<file path="src/rtl/vga_if.sv">
// Pixel-stream bundle passed along the overlay chain: the timing generator
// drives it as master, and the rect/sprite drawers consume it as slave.
interface vga_if;
  logic [11:0] hcount;
  logic [11:0] vcount;
  logic        hsync;
  logic        vsync;
  logic        hblnk;
  logic        vblnk;
  logic [11:0] rgb;

  modport master (output hcount, vcount, hsync, vsync, hblnk, vblnk, rgb);
  modport slave  (input  hcount, vcount, hsync, vsync, hblnk, vblnk, rgb);
endinterface

</file>
<file path="src/rtl/vga_timing_gen.sv">
// Video timing source: nested pixel/line counters with sync and blank decode
// registered alongside them, so every vga_out field describes the same pixel.
module vga_timing_gen #(
  parameter int H_ACTIVE = 800,
  parameter int H_FP     = 40,
  parameter int H_SYNC   = 128,
  parameter int H_BP     = 88,
  parameter int V_ACTIVE = 600,
  parameter int V_FP     = 1,
  parameter int V_SYNC   = 4,
  parameter int V_BP     = 23,
  parameter bit H_POL    = 1'b1,
  parameter bit V_POL    = 1'b1
) (
  input  logic   clk,
  input  logic   rst,
  input  logic   en,
  vga_if.master  vga_out,
  output logic   frame_start
);

  localparam int H_TOT = H_ACTIVE + H_FP + H_SYNC + H_BP;
  localparam int V_TOT = V_ACTIVE + V_FP + V_SYNC + V_BP;

  if (H_TOT > 4096 || V_TOT > 4096) begin : g_tot_check
    $fatal(1, "vga_timing_gen: H_TOT/V_TOT must not exceed 4096");
  end

  localparam logic [11:0] H_LAST     = 12'(H_TOT - 1);
  localparam logic [11:0] V_LAST     = 12'(V_TOT - 1);
  localparam logic [11:0] H_ACT_C    = 12'(H_ACTIVE);
  localparam logic [11:0] V_ACT_C    = 12'(V_ACTIVE);
  localparam logic [11:0] HS_START   = 12'(H_ACTIVE + H_FP);
  localparam logic [11:0] HS_END     = 12'(H_ACTIVE + H_FP + H_SYNC);
  localparam logic [11:0] VS_START   = 12'(V_ACTIVE + V_FP);
  localparam logic [11:0] VS_END     = 12'(V_ACTIVE + V_FP + V_SYNC);

  logic [11:0] hcount_q, hcount_d;
  logic [11:0] vcount_q, vcount_d;
  logic        hsync_q, hsync_d;
  logic        vsync_q, vsync_d;
  logic        hblnk_q, hblnk_d;
  logic        vblnk_q, vblnk_d;
  logic        frame_start_q, frame_start_d;

  always_comb begin
    hcount_d      = hcount_q;
    vcount_d      = vcount_q;
    frame_start_d = 1'b0;
    if (en) begin
      if (hcount_q == H_LAST) begin
        hcount_d = '0;
        if (vcount_q == V_LAST) begin
          vcount_d      = '0;
          frame_start_d = 1'b1;
        end else begin
          vcount_d = vcount_q + 12'd1;
        end
      end else begin
        hcount_d = hcount_q + 12'd1;
      end
    end
    // Decode from the next counter values so sync/blank land in the same flop stage.
    hblnk_d = (hcount_d >= H_ACT_C);
    vblnk_d = (vcount_d >= V_ACT_C);
    hsync_d = ((hcount_d >= HS_START) && (hcount_d < HS_END)) ? H_POL : ~H_POL;
    vsync_d = ((vcount_d >= VS_START) && (vcount_d < VS_END)) ? V_POL : ~V_POL;
  end

  always_ff @(posedge clk or posedge rst) begin
    if (rst) begin
      hcount_q      <= '0;
      vcount_q      <= '0;
      hsync_q       <= ~H_POL;
      vsync_q       <= ~V_POL;
      hblnk_q       <= 1'b0;
      vblnk_q       <= 1'b0;
      frame_start_q <= 1'b0;
    end else begin
      hcount_q      <= hcount_d;
      vcount_q      <= vcount_d;
      hsync_q       <= hsync_d;
      vsync_q       <= vsync_d;
      hblnk_q       <= hblnk_d;
      vblnk_q       <= vblnk_d;
      frame_start_q <= frame_start_d;
    end
  end

  assign vga_out.hcount = hcount_q;
  assign vga_out.vcount = vcount_q;
  assign vga_out.hsync  = hsync_q;
  assign vga_out.vsync  = vsync_q;
  assign vga_out.hblnk  = hblnk_q;
  assign vga_out.vblnk  = vblnk_q;
  assign vga_out.rgb    = 12'h000;
  assign frame_start    = frame_start_q;

endmodule

</file>
<file path="src/flat_wrapper.sv">
// flat-port wrapper written by rule: the top's interface ports become plain ports
module vga_timing_gen_flat 
#(
  parameter int H_ACTIVE = 800,
  parameter int H_FP     = 40,
  parameter int H_SYNC   = 128,
  parameter int H_BP     = 88,
  parameter int V_ACTIVE = 600,
  parameter int V_FP     = 1,
  parameter int V_SYNC   = 4,
  parameter int V_BP     = 23,
  parameter bit H_POL    = 1'b1,
  parameter bit V_POL    = 1'b1
)
  (clk, rst, en, frame_start, vga_out_hcount, vga_out_vcount, vga_out_hsync, vga_out_vsync, vga_out_hblnk, vga_out_vblnk, vga_out_rgb);
  vga_if vga_out_i ();
  input  logic clk;
  input  logic rst;
  input  logic en;
  output logic frame_start;
  output wire logic [$bits(vga_out_i.hcount)-1:0] vga_out_hcount;
  output wire logic [$bits(vga_out_i.vcount)-1:0] vga_out_vcount;
  output wire logic [$bits(vga_out_i.hsync)-1:0] vga_out_hsync;
  output wire logic [$bits(vga_out_i.vsync)-1:0] vga_out_vsync;
  output wire logic [$bits(vga_out_i.hblnk)-1:0] vga_out_hblnk;
  output wire logic [$bits(vga_out_i.vblnk)-1:0] vga_out_vblnk;
  output wire logic [$bits(vga_out_i.rgb)-1:0] vga_out_rgb;
  assign vga_out_hcount = vga_out_i.hcount;
  assign vga_out_vcount = vga_out_i.vcount;
  assign vga_out_hsync = vga_out_i.hsync;
  assign vga_out_vsync = vga_out_i.vsync;
  assign vga_out_hblnk = vga_out_i.hblnk;
  assign vga_out_vblnk = vga_out_i.vblnk;
  assign vga_out_rgb = vga_out_i.rgb;
  vga_timing_gen #(.H_ACTIVE(H_ACTIVE), .H_FP(H_FP), .H_SYNC(H_SYNC), .H_BP(H_BP), .V_ACTIVE(V_ACTIVE), .V_FP(V_FP), .V_SYNC(V_SYNC), .V_BP(V_BP), .H_POL(H_POL), .V_POL(V_POL)) u_core (.clk(clk), .rst(rst), .en(en), .vga_out(vga_out_i), .frame_start(frame_start));
endmodule
</file>
<file path="config.mk">
export PLATFORM = ihp-sg13g2
export DESIGN_NAME = vga_timing_gen_flat
export DESIGN_NICKNAME = d
export VERILOG_FILES = /design/src/rtl/vga_if.sv /design/src/rtl/vga_timing_gen.sv /design/src/flat_wrapper.sv
export SDC_FILE = /design/constraint.sdc
export NUM_CORES = 1
export LEC_CHECK = 0
export BUFFER_PORTS_ARGS = -buffer_cell sg13g2_buf_4
export CAP_MARGIN = 20
export CORE_ASPECT_RATIO = 0.9
export CORE_MARGIN = 35
export CORE_UTILIZATION = 53
export DETAILED_ROUTE_END_ITERATION = 16
export GPL_ROUTABILITY_DRIVEN = 0
export HOLD_SLACK_MARGIN = 0.15
export PLACE_DENSITY = 0.81
export SLEW_MARGIN = 0
export SYNTH_ARGS = -nofsm -noshare
export SYNTH_HDL_FRONTEND = slang
export SYNTH_SLANG_ARGS = --single-unit
</file>
<file path="constraint.sdc">
create_clock -name clk -period 2 [get_ports clk]
set_input_delay 0.3 -clock clk [delete_from_list [all_inputs] [get_ports clk]]
set_output_delay 0.3 -clock clk [all_outputs]
set_load 0.1 [all_outputs]
</file>
<file path="ihp-sg13g2_excerpts/config.mk">
# Excerpt of ihp-sg13g2/config.mk
# The design's config.mk overrides what is set with ?=.
export DONT_USE_CELLS += \
sg13g2_lgcp_1 \
sg13g2_sighold \
sg13g2_slgcp_1 \
sg13g2_dfrbp_2
export CORE_MARGIN ?= 17.5
export PLACE_DENSITY ?= 0.65
export MIN_ROUTING_LAYER    ?= Metal2
export MAX_ROUTING_LAYER    ?= Metal5
</file>
<file path="ihp-sg13g2_excerpts/tech.lef">
# Excerpt of ihp-sg13g2/lef/sg13g2_tech.lef
LAYER Metal1
  TYPE ROUTING ;
  DIRECTION HORIZONTAL ;
  PITCH 0.42 ;
  WIDTH 0.16 ;
END Metal1
LAYER Metal2
  TYPE ROUTING ;
  DIRECTION VERTICAL ;
  PITCH 0.48 ;
  WIDTH 0.20 ;
END Metal2
LAYER Metal3
  TYPE ROUTING ;
  DIRECTION HORIZONTAL ;
  PITCH 0.42 ;
  WIDTH 0.20 ;
END Metal3
LAYER Metal4
  TYPE ROUTING ;
  DIRECTION VERTICAL ;
  PITCH 0.48 ;
  WIDTH 0.20 ;
END Metal4
LAYER Metal5
  TYPE ROUTING ;
  DIRECTION HORIZONTAL ;
  PITCH 0.42 ;
  WIDTH 0.20 ;
END Metal5
# Excerpt of ihp-sg13g2/lef/sg13g2_stdcell.lef
SITE CoreSite
  CLASS CORE ;
  SIZE 0.48 BY 3.78 ;
END CoreSite
</file>
<file path="ihp-sg13g2_excerpts/setRC.tcl">
# Excerpt of ihp-sg13g2/setRC.tcl
# Resistance in kohm and capacitance in pF, per um of wire. Final timing uses extracted values instead.
set_layer_rc -layer Metal2 -resistance 2.53519E-03 -capacitance 1.69121E-04
set_layer_rc -layer Metal3 -resistance 1.54329E-03 -capacitance 1.82832E-04
set_layer_rc -layer Metal4 -resistance 6.31424E-04 -capacitance 1.66454E-04
set_layer_rc -layer Metal5 -resistance 6.84051E-04 -capacitance 8.57431E-05
set_wire_rc -signal -resistance 2.07259E-03 -capacitance 1.73072E-04
set_wire_rc -clock -resistance 2.48603E-03 -capacitance 1.44812E-04
</file>
<file path="ihp-sg13g2_excerpts/cells.lib">
/* Parts of the Liberty data used for synthesis and timing (excerpt, values as in the source).
   Cells: for some kinds of gate, the type with the most total area after synthesis of the first
   run. It also covers part of the worst setup path after layout of the first run. Some of that
   path's arcs have their delay table, in full. Everything else is left out. */
/* ihp-sg13g2/lib/sg13g2_stdcell_typ_1p20V_25C.lib */
library (sg13g2_stdcell_typ_1p20V_25C) {
  delay_model : table_lookup;
  capacitive_load_unit (1,pf);
  leakage_power_unit : "1pW";
  time_unit : "1ns";
  voltage_unit : "1V";
  input_threshold_pct_fall : 50;
  input_threshold_pct_rise : 50;
  nom_temperature : 25;
  nom_voltage : 1.2;
  output_threshold_pct_fall : 50;
  output_threshold_pct_rise : 50;
  slew_lower_threshold_pct_fall : 20;
  slew_lower_threshold_pct_rise : 20;
  slew_upper_threshold_pct_fall : 80;
  slew_upper_threshold_pct_rise : 80;
  operating_conditions (sg13g2_stdcell_typ_1p20V_25C) {
    process : 1;
    temperature : 25;
    voltage : 1.2;
  }
  lu_table_template (TIMING_DELAY_7x7ds1) {
    variable_1 : input_net_transition;
    variable_2 : total_output_net_capacitance;
  }
  cell (sg13g2_buf_1) {
    area : 7.2576;
    cell_leakage_power : 110.317;
    pin (X) {
      direction : "output";
      function : "A";
    }
    pin (A) {
      direction : "input";
      capacitance : 0.00226339;
    }
  }
  cell (sg13g2_dfrbpq_1) {
    area : 48.9888;
    cell_leakage_power : 510.516;
    pin (Q) {
      direction : "output";
      function : "IQ";
      timing () {
        related_pin : "CLK";
        timing_sense : non_unate;
        timing_type : rising_edge;
        cell_fall (TIMING_DELAY_7x7ds1) {
          index_1 ("0.0186, 0.0966, 0.174, 0.3294, 0.6408, 1.263, 2.5074");
          index_2 ("0.001, 0.0234, 0.039, 0.0648, 0.108, 0.18, 0.3");
          values ( \
            "0.154285, 0.209118, 0.243731, 0.300859, 0.396453, 0.555453, 0.820278", \
            "0.191894, 0.246853, 0.281603, 0.338701, 0.434144, 0.593605, 0.857955", \
            "0.217177, 0.272107, 0.306819, 0.363899, 0.459339, 0.618299, 0.883161", \
            "0.253708, 0.308658, 0.343414, 0.400468, 0.495945, 0.654813, 0.919667", \
            "0.304544, 0.359502, 0.394272, 0.451322, 0.546755, 0.705678, 0.97054", \
            "0.373717, 0.428682, 0.463415, 0.520528, 0.615938, 0.774976, 1.03977", \
            "0.460282, 0.51517, 0.549932, 0.607023, 0.702482, 0.861511, 1.12629" \
          );
        }
      }
    }
    pin (CLK) {
      direction : "input";
      capacitance : 0.00276968;
    }
    pin (D) {
      direction : "input";
      capacitance : 0.00141962;
    }
    pin (RESET_B) {
      direction : "input";
      capacitance : 0.00508666;
    }
    ff (IQ,IQN) {
      clear : "RESET_B'";
      clocked_on : "CLK";
      next_state : "D";
    }
  }
  cell (sg13g2_nand4_1) {
    area : 10.8864;
    pin (Y) {
      direction : "output";
      function : "!(A*B*C*D)";
      timing () {
        related_pin : "B";
        timing_sense : negative_unate;
        timing_type : combinational;
        cell_fall (TIMING_DELAY_7x7ds1) {
          index_1 ("0.0186, 0.0966, 0.174, 0.3294, 0.6408, 1.263, 2.5074");
          index_2 ("0.001, 0.0234, 0.039, 0.0648, 0.108, 0.18, 0.3");
          values ( \
            "0.0712232, 0.249198, 0.371532, 0.573904, 0.912287, 1.4768, 2.41725", \
            "0.0971045, 0.281225, 0.404159, 0.607289, 0.945852, 1.51009, 2.45048", \
            "0.115536, 0.311595, 0.435433, 0.638403, 0.97753, 1.54208, 2.48256", \
            "0.142168, 0.366828, 0.495835, 0.701153, 1.0408, 1.60588, 2.54714", \
            "0.179651, 0.458491, 0.602686, 0.821321, 1.16821, 1.73442, 2.67545", \
            "0.235331, 0.597597, 0.774187, 1.02576, 1.4034, 1.98936, 2.93715", \
            "0.322433, 0.80121, 1.02814, 1.34115, 1.78887, 2.44142, 3.4374" \
          );
        }
      }
    }
    pin (A) {
      direction : "input";
      capacitance : 0.00287103;
    }
    pin (B) {
      direction : "input";
      capacitance : 0.00301034;
    }
    pin (C) {
      direction : "input";
      capacitance : 0.00302907;
    }
    pin (D) {
      direction : "input";
      capacitance : 0.00299934;
    }
  }
  cell (sg13g2_nor4_2) {
    area : 21.7728;
    pin (Y) {
      direction : "output";
      function : "!(A+B+C+D)";
      timing () {
        related_pin : "C";
        timing_sense : negative_unate;
        timing_type : combinational;
        cell_rise (TIMING_DELAY_7x7ds1) {
          index_1 ("0.0186, 0.0966, 0.174, 0.3294, 0.6408, 1.263, 2.5074");
          index_2 ("0.001, 0.0468, 0.078, 0.1296, 0.216, 0.36, 0.6");
          values ( \
            "0.0914896, 0.366506, 0.550948, 0.855455, 1.36546, 2.2153, 3.6316", \
            "0.115165, 0.392629, 0.577629, 0.883228, 1.39341, 2.24354, 3.6603", \
            "0.13108, 0.416917, 0.602156, 0.908036, 1.41844, 2.26848, 3.6865", \
            "0.153907, 0.466131, 0.653109, 0.959166, 1.47017, 2.32141, 3.73868", \
            "0.184139, 0.555214, 0.753106, 1.06475, 1.57717, 2.42881, 3.84633", \
            "0.230443, 0.693614, 0.92144, 1.25852, 1.78741, 2.64101, 4.05772", \
            "0.308915, 0.898428, 1.17894, 1.57503, 2.16212, 3.05847, 4.48963" \
          );
        }
      }
    }
    pin (A) {
      direction : "input";
      capacitance : 0.00575888;
    }
    pin (B) {
      direction : "input";
      capacitance : 0.00571716;
    }
    pin (C) {
      direction : "input";
      capacitance : 0.00567206;
    }
    pin (D) {
      direction : "input";
      capacitance : 0.00553397;
    }
  }
  cell (sg13g2_xnor2_1) {
    area : 14.5152;
    cell_leakage_power : 194.767;
    pin (Y) {
      direction : "output";
      function : "!(A^B)";
    }
    pin (A) {
      direction : "input";
      capacitance : 0.00562179;
    }
    pin (B) {
      direction : "input";
      capacitance : 0.00508831;
    }
  }
}
</file>
Cells and area after synthesis of the first run, for the excerpt's cell types

Cells by type:

| cell type        | number | area (µm²) |
|---|---|---|
| dfrbpq_1         | 29     | 1,420.7 |
| xnor2_1          | 13     | 188.7 |
| buf_1            | 15     | 108.9 |
| nand4_1          | 7      | 76.2 |
| nor4_2           | 2      | 43.5 |
| other types (22) | 101    | 967.0 |
| all cells        | 167    | 2,805.0 |

Worst setup path after layout of the first run, arc by arc

Extracted parasitics: loads include the wires, and delays are computed at the effective capacitance, not at the whole load.

Path type: register to register
Launch clock arrival: 0.2140 ns

Arcs:

| cell type | timing arc | transitions | input wire delay (ns) | input transition (ns) | load capacitance (pF) | cell delay (ns) |
|---|---|---|---|---|---|---|
| dfrbpq_1  | CLK->Q     | rise->fall  | 0.0000                | 0.0358                | 0.0235                | 0.2176 |
| or3_1     | A->X       | fall->fall  | 0.0002                | 0.0780                | 0.0166                | 0.2057 |
| nor4_2    | C->Y       | fall->rise  | 0.0002                | 0.0761                | 0.0353                | 0.3160 |
| nand4_1   | B->Y       | rise->fall  | 0.0007                | 0.3432                | 0.0155                | 0.2909 |
| mux2_1    | S->X       | fall->fall  | 0.0002                | 0.2328                | 0.0094                | 0.1991 |
| nand2b_1  | A_N->Y     | fall->fall  | 0.0000                | 0.0519                | 0.0070                | 0.1024 |
| nor4_2    | C->Y       | fall->rise  | 0.0001                | 0.0660                | 0.0055                | 0.1333 |

Arrival time: 1.6803 ns
Required time: 2.0701 ns
Path slack: 0.3898 ns

==> metrics, run 1 <==
status=finished clean; post-route ant nets=0; Worst Hold Endpoint=u_core.vga_out.hcount[0]; Routed Metal2 length=2940 um; largest net degree at the start of global routing=9; share of cells above drive strength 1=0.199; Ports=between 40 and 50; Synth Register Bits=29; Layout Nets=between 200 and 250; DR vias/cell=6.08; initial DRC count=75; DRT Pass-1 Iters=4; setup TNS=0 ns; endpoints failing setup=0; Overall Power=between 1.5 and 2 mW; Routed wire per std cell=about 29 um; Max Fclk=0.621 GHz; Critical Path RT=2.07 ns; period utilization=0.805; Pleak=approximately 110 nW; Peak VDD IR=0.00557 V; worst r2r path cells=6; FF-to-FF setup slack=0.39 ns; Multi-input gate area=1200 sq um; maximum clock insertion buffer count=2; CTS tree=built; Metal3 WL post-DR=between 2000 and 3000 um; Power Density=495 nW/um^2; Detailed Place HPWL=5070 um; Crit Reg-Reg Startpoint=u_core.vga_out.hcount[5]; Place WS=0.337 ns; cells after synthesis=167; Hold Crit Start=en; H-Tree Depth=3; worst-path cell chain=or3_1 -> nor4_2 -> nand4_1 -> mux2_1 -> nand2b_1 -> nor4_2; post-route insts no fill=211; slew margin rel.=0.863; design area=~3400 sq um; most frequent cells after synthesis=dfrbpq_1, buf_1, xnor2_1, nand2_1, inv_1; fin util=0.695; Cells on Worst Hold Path=2; Yosys Warn Count=1; Worst Skew=0.00288 ns; Initial Util=0.572; Crit. End Element=register; Synth area leader=dfrbpq_1; placed cell count=slightly below 200; final wirelength=6020 um; number of fill cells=between 200 and 300; PortBufs=31; Area Growth Syn to Fin=21.5%; max-cap viol count=0; Cell Area, Synth=2810 sq um; Main synth FF type=dfrbpq_1; n_taps=0; RSZ-0062 raised after global routing=false; Ant. Diodes=0; Post-DP Area=3260 sq um; die area=20,400 sq um; Die X=147 um; Root Buffer=buf_4; most used cell, CP=nor4_2; Least-Margin Pin Slew=0.343 ns; fraction of the yosys area taken by sequential cells=0.506; hold violation count in the final report=0; CP Launch Point=u_core.vga_out.hcount[5]; DRC=0; Vias=between 1,000 and 1,500; initial antenna violation count=0; top cells by area, synth=dfrbpq_1, xnor2_1, buf_1; height of the die=139 um; Slew Limit Fails=0; clk sinks=29; final setup margin=0.390 ns; WP data arrival=1.68 ns; syn avg cell area=16.8 sq um; TritonCTS Buffers=9; Worst-path clk slew=roughly 0.04 ns; first-pass GRT wire length=9040 um; reg2reg end=u_core.vga_out.vsync; register area=between 1000 and 1500 sq um; vias in the first global route=1,296; Yosys top cell area share=0.506; Core ar.=4900 sq um; post-CTS resize count=0; most frequent cell after synthesis=dfrbpq_1; post-CTS setup buffer count=0; Metal4 WL=approximately 320 um; CP startpoint kind=register; worst hold path type=in -> reg; max-fanout violation count=0; hold slack=about 0.23 ns; CP max stage delay=0.32 ns; Critical-path top delay cell=nor4_2; critical path peak fanout=8; GRT Total Usage=0.0412; critical path type=reg -> reg; Tmin final=1.61 ns; total gr overflow=0; Yosys cell types=27; worst-skew pair later-pin latency=0.21 ns; Rows=17; CTS Hold Buffers Added=0
-- power by group --
part / internal, mW / switching (mW)
Clock: 0.168 / 0.134
Combinational: 0.114 / 0.351
Sequential: 0.866 / 0.0538
Total: 1.15 / 0.538
-- per-layer routing --
metal / vias up / GRT usage / share of wire
Metal5: - / 0 / 0
Metal4: 0 / 0.00150 / 0.053
Metal3: 44 / 0.0713 / 0.46
Metal2: 576 / 0.0942 / 0.49
Metal1: 663 / - / -
-- layout by cell type (no fill, tap or decap), types with 2 or more instances in the layout --
master,count
a21o_1,5
a21oi_1,4
a221oi_1,2
and2_1,8
and3_1,3
and4_1,6
buf_1,6
buf_4,40
dfrbpq_1,29
inv_1,14
nand2_1,12
nand2b_1,3
nand3_1,9
nand4_1,7
nor2_1,10
nor3_1,5
nor4_1,2
nor4_2,2
o21ai_1,7
or3_1,2
tielo,12
xnor2_1,13
xor2_1,6
-- worst max path at each step --
stage / cells after the start / endpoint / slack [ns]
after CTS: 6 / u_core.vga_out.vsync / 0.41
after global routing: 6 / u_core.vga_out.vsync / 0.27
after global placement: 7 / u_core.vga_out.vsync / 0.41
after detailed placement: 7 / u_core.vga_out.vsync / 0.34
final: 6 / u_core.vga_out.vsync / 0.39
after floorplan: 8 / u_core.vga_out.vsync / 0.23
-- area by class of cell --
class | instances | share of cell area
tie cells | 12 | 0.0256
clock inverters | 3 | 0.00479
inverters | 11 | 0.0176
clock buffers | 9 | 0.0383
flip-flops and latches | 29 | 0.417
repair buffers | 37 | 0.145
multi-input cells | 110 | 0.352
-- logic make-up after synthesis --
family,after synthesis,synth area share
other,1,0.00259
AOI/OAI and AO/OA,19,0.0724
and+or+nand+nor,71,0.250
buffers and inverters,27,0.0634
muxes,1,0.00647
xor gates and xnor gates,19,0.0983
DFF,29,0.506
-- worst max-delay path, delay by kind of cell (launching register included) --
kind | cells | cell delay [ns]
AND/OR/NAND/NOR | 5 | 1.05
flip-flops | 1 | 0.22
multiplexers | 1 | 0.20
-- registers in the layout (all words and copies together) (netlist names) --
name / count
u_core.vga_out.hcount: 12
u_core.vga_out.vcount: 12
u_core.frame_start: 1
u_core.vga_out.hblnk: 1
u_core.vga_out.hsync: 1
u_core.vga_out.vblnk: 1
u_core.vga_out.vsync: 1
Note: power is estimated with default switching activity, not from simulation.
==> inputs of run 2 (changes only) <==
Settings changed: CORE_UTILIZATION 53 to 48, PLACE_DENSITY 0.81 to 0.77.
Clock period 2 ns to 1.3 ns, I/O delays scaled along.
==> run 2 against run 1 <==
  * The run now ends with setup timing unresolved
  * First-iteration DRC count is 13% lower
  * Sequential share of layout area down 3.2 points
  * Clock-buffer cell count increased by 3
  * Die area rose by 5.2%
  * Sequential power rose by 53%
  * Maximum frequency is 23% higher
  * Final cell count increased by 18%
  * Largest power group unchanged
==> metrics, run 2 (synthesis gave the netlist of run 1 again) <==
Metal4 WL=about 200 um; largest net degree at the start of global routing=9; Core ar.=5450 sq um; n_taps=0; Metal2 GRT Util=0.102; Crit. End Element=register; TritonCTS Buffers=9; GRT Total Usage=0.0433; Critical Path RT=1.38 ns; Ant. Diodes=0; total gr overflow=0; number of fill cells=255; RSZ-0062 raised after global routing=true; die area=21,500 sq um; GR Util Metal3=0.0738; DRC=0; share of cells above drive strength 1=0.289; endpoints failing setup=1; GRT Max-Usage Layer=Metal2; Least-Margin Pin Slew=0.205 ns; Layout Nets=248; max-fanout violation count=0; Vias=1,449; Ports=44; hold slack=about 0.24 ns; CP max stage delay=between 0.15 and 0.2 ns; status=complete, but fails checks; Routed wire per std cell=about 26 um; Pleak=132 nW; PortBufs=31; Cells on Worst Hold Path=3; Tmin final=1.31 ns; Worst Hold Endpoint=u_core.vga_out.hcount[0]; Die X=151 um; critical path peak fanout=8; CTS Hold Buffers Added=0; DR vias/cell=5.82; Rows=18; slew margin rel.=0.918; post-route ant nets=0; Power Density=716 nW/um^2; Worst-path clk slew=0.04 ns; Max Fclk=0.763 GHz; worst-path cell chain=or3_1 -> nor4_2 -> buf_4 -> nand3_1 -> o21ai_1 -> nand4_1 -> nor4_2; Critical-path top delay cell=dfrbpq_2; height of the die=143 um; Detailed Place HPWL=5350 um; Slew Limit Fails=0; worst hold path type=in -> reg; most used cell, CP=nor4_2; final wirelength=about 6600 um; initial DRC count=65; DRT Pass-1 Iters=4; worst r2r path cells=7; Area Growth Syn to Fin=34.5%; clk sinks=29; Hold Crit Start=en; maximum clock insertion buffer count=2; Root Buffer=buf_4; CP startpoint kind=register; fin util=0.692; routing usage on Metal4=0; hold violation count in the final report=0; worst-skew pair later-pin latency=0.22 ns; design area=roughly 3800 sq um; failing checks=setup timing; WP data arrival=between 1 and 1.5 ns; critical path type=reg -> reg; Crit Reg-Reg Startpoint=u_core.vga_out.hcount[7]; Overall Power=about 2.7 mW; CTS tree=built; Post-DP Area=3540 sq um; FF-to-FF setup slack=-0.01 ns; initial antenna violation count=0; Initial Util=0.514; Peak VDD IR=0.00875 V; Routed Metal2 length=~3200 um; vias in the first global route=1,483; Metal3 WL post-DR=3120 um; most common cell after layout, fill and taps aside=buf_4; most frequent cells in the layout=buf_4, buf_1, dfrbpq_2; first-pass GRT wire length=9980 um; H-Tree Depth=3; max-cap viol count=0; CP Launch Point=u_core.vga_out.hcount[7]; Worst Skew=about 0.0042 ns; reg2reg end=u_core.vga_out.vsync; final setup margin=-0.0101 ns; period utilization=1.01
run 2: cell types whose count changed in the layout (fill, tap and decap cells not counted), sizes merged:
cell | previous run | this run
buf | 46 | 84
run 2: per-layer routing:
layer   up-vias  part of all wire
Metal1      739                 -
Metal2      661              0.49
Metal3       47              0.48
Metal4        2             0.030
Metal5        -           0.00076
run 2: worst max-delay path, delay by kind of cell, from the launching register on:
family,cells,cell delay (ns)
compound gates,1,0.08
buf+inv,1,0.15
flops,1,0.18
simple gates,5,0.74
run 2: how the worst max path moves through the flow:
stage                           endpoint  cells after the start  slack (ns)
floorplan           u_core.vga_out.vsync                      8       -0.26
global placement    u_core.vga_out.hsync                      7      -0.002
detailed placement  u_core.vga_out.vsync                      7       -0.03
CTS                 u_core.vga_out.vsync                      7       0.004
global route        u_core.vga_out.vblnk                      8        -0.1
finish              u_core.vga_out.vsync                      7       -0.01
run 2: power by group:
group	switching (mW)	internal (mW)
sequential	0.0569	1.35
combinational	0.586	0.208
clock	0.214	0.285
run 2: timing repair:
item / in CTS / in global routing
setup buffers: 0 / 7
gates resized for setup: 0 / 5
endpoints found under the setup margin: 0 / 5
run 2: per-stage QoR:
step           TNS (ns)  instances  setup slack, ns
2_1_floorplan    -0.734        178           -0.255
3_3_place_gp   -0.00175        228         -0.00175
3_5_place_dp    -0.0966        228          -0.0344
4_1_cts               0        243          0.00361
5_1_grt          -0.246        249          -0.0972
6_report        -0.0101        249          -0.0101
run 2: layout make-up:
type                    instances  area, sq um  area share
multi-input cells             110         1230       0.325
inverters                      11         59.9      0.0159
clock buffers                  12          152      0.0404
flip-flops and latches         29         1450       0.385
repair buffers                 72          777       0.206
tie cells                      12         87.1      0.0231
clock inverters                 3         16.3     0.00433
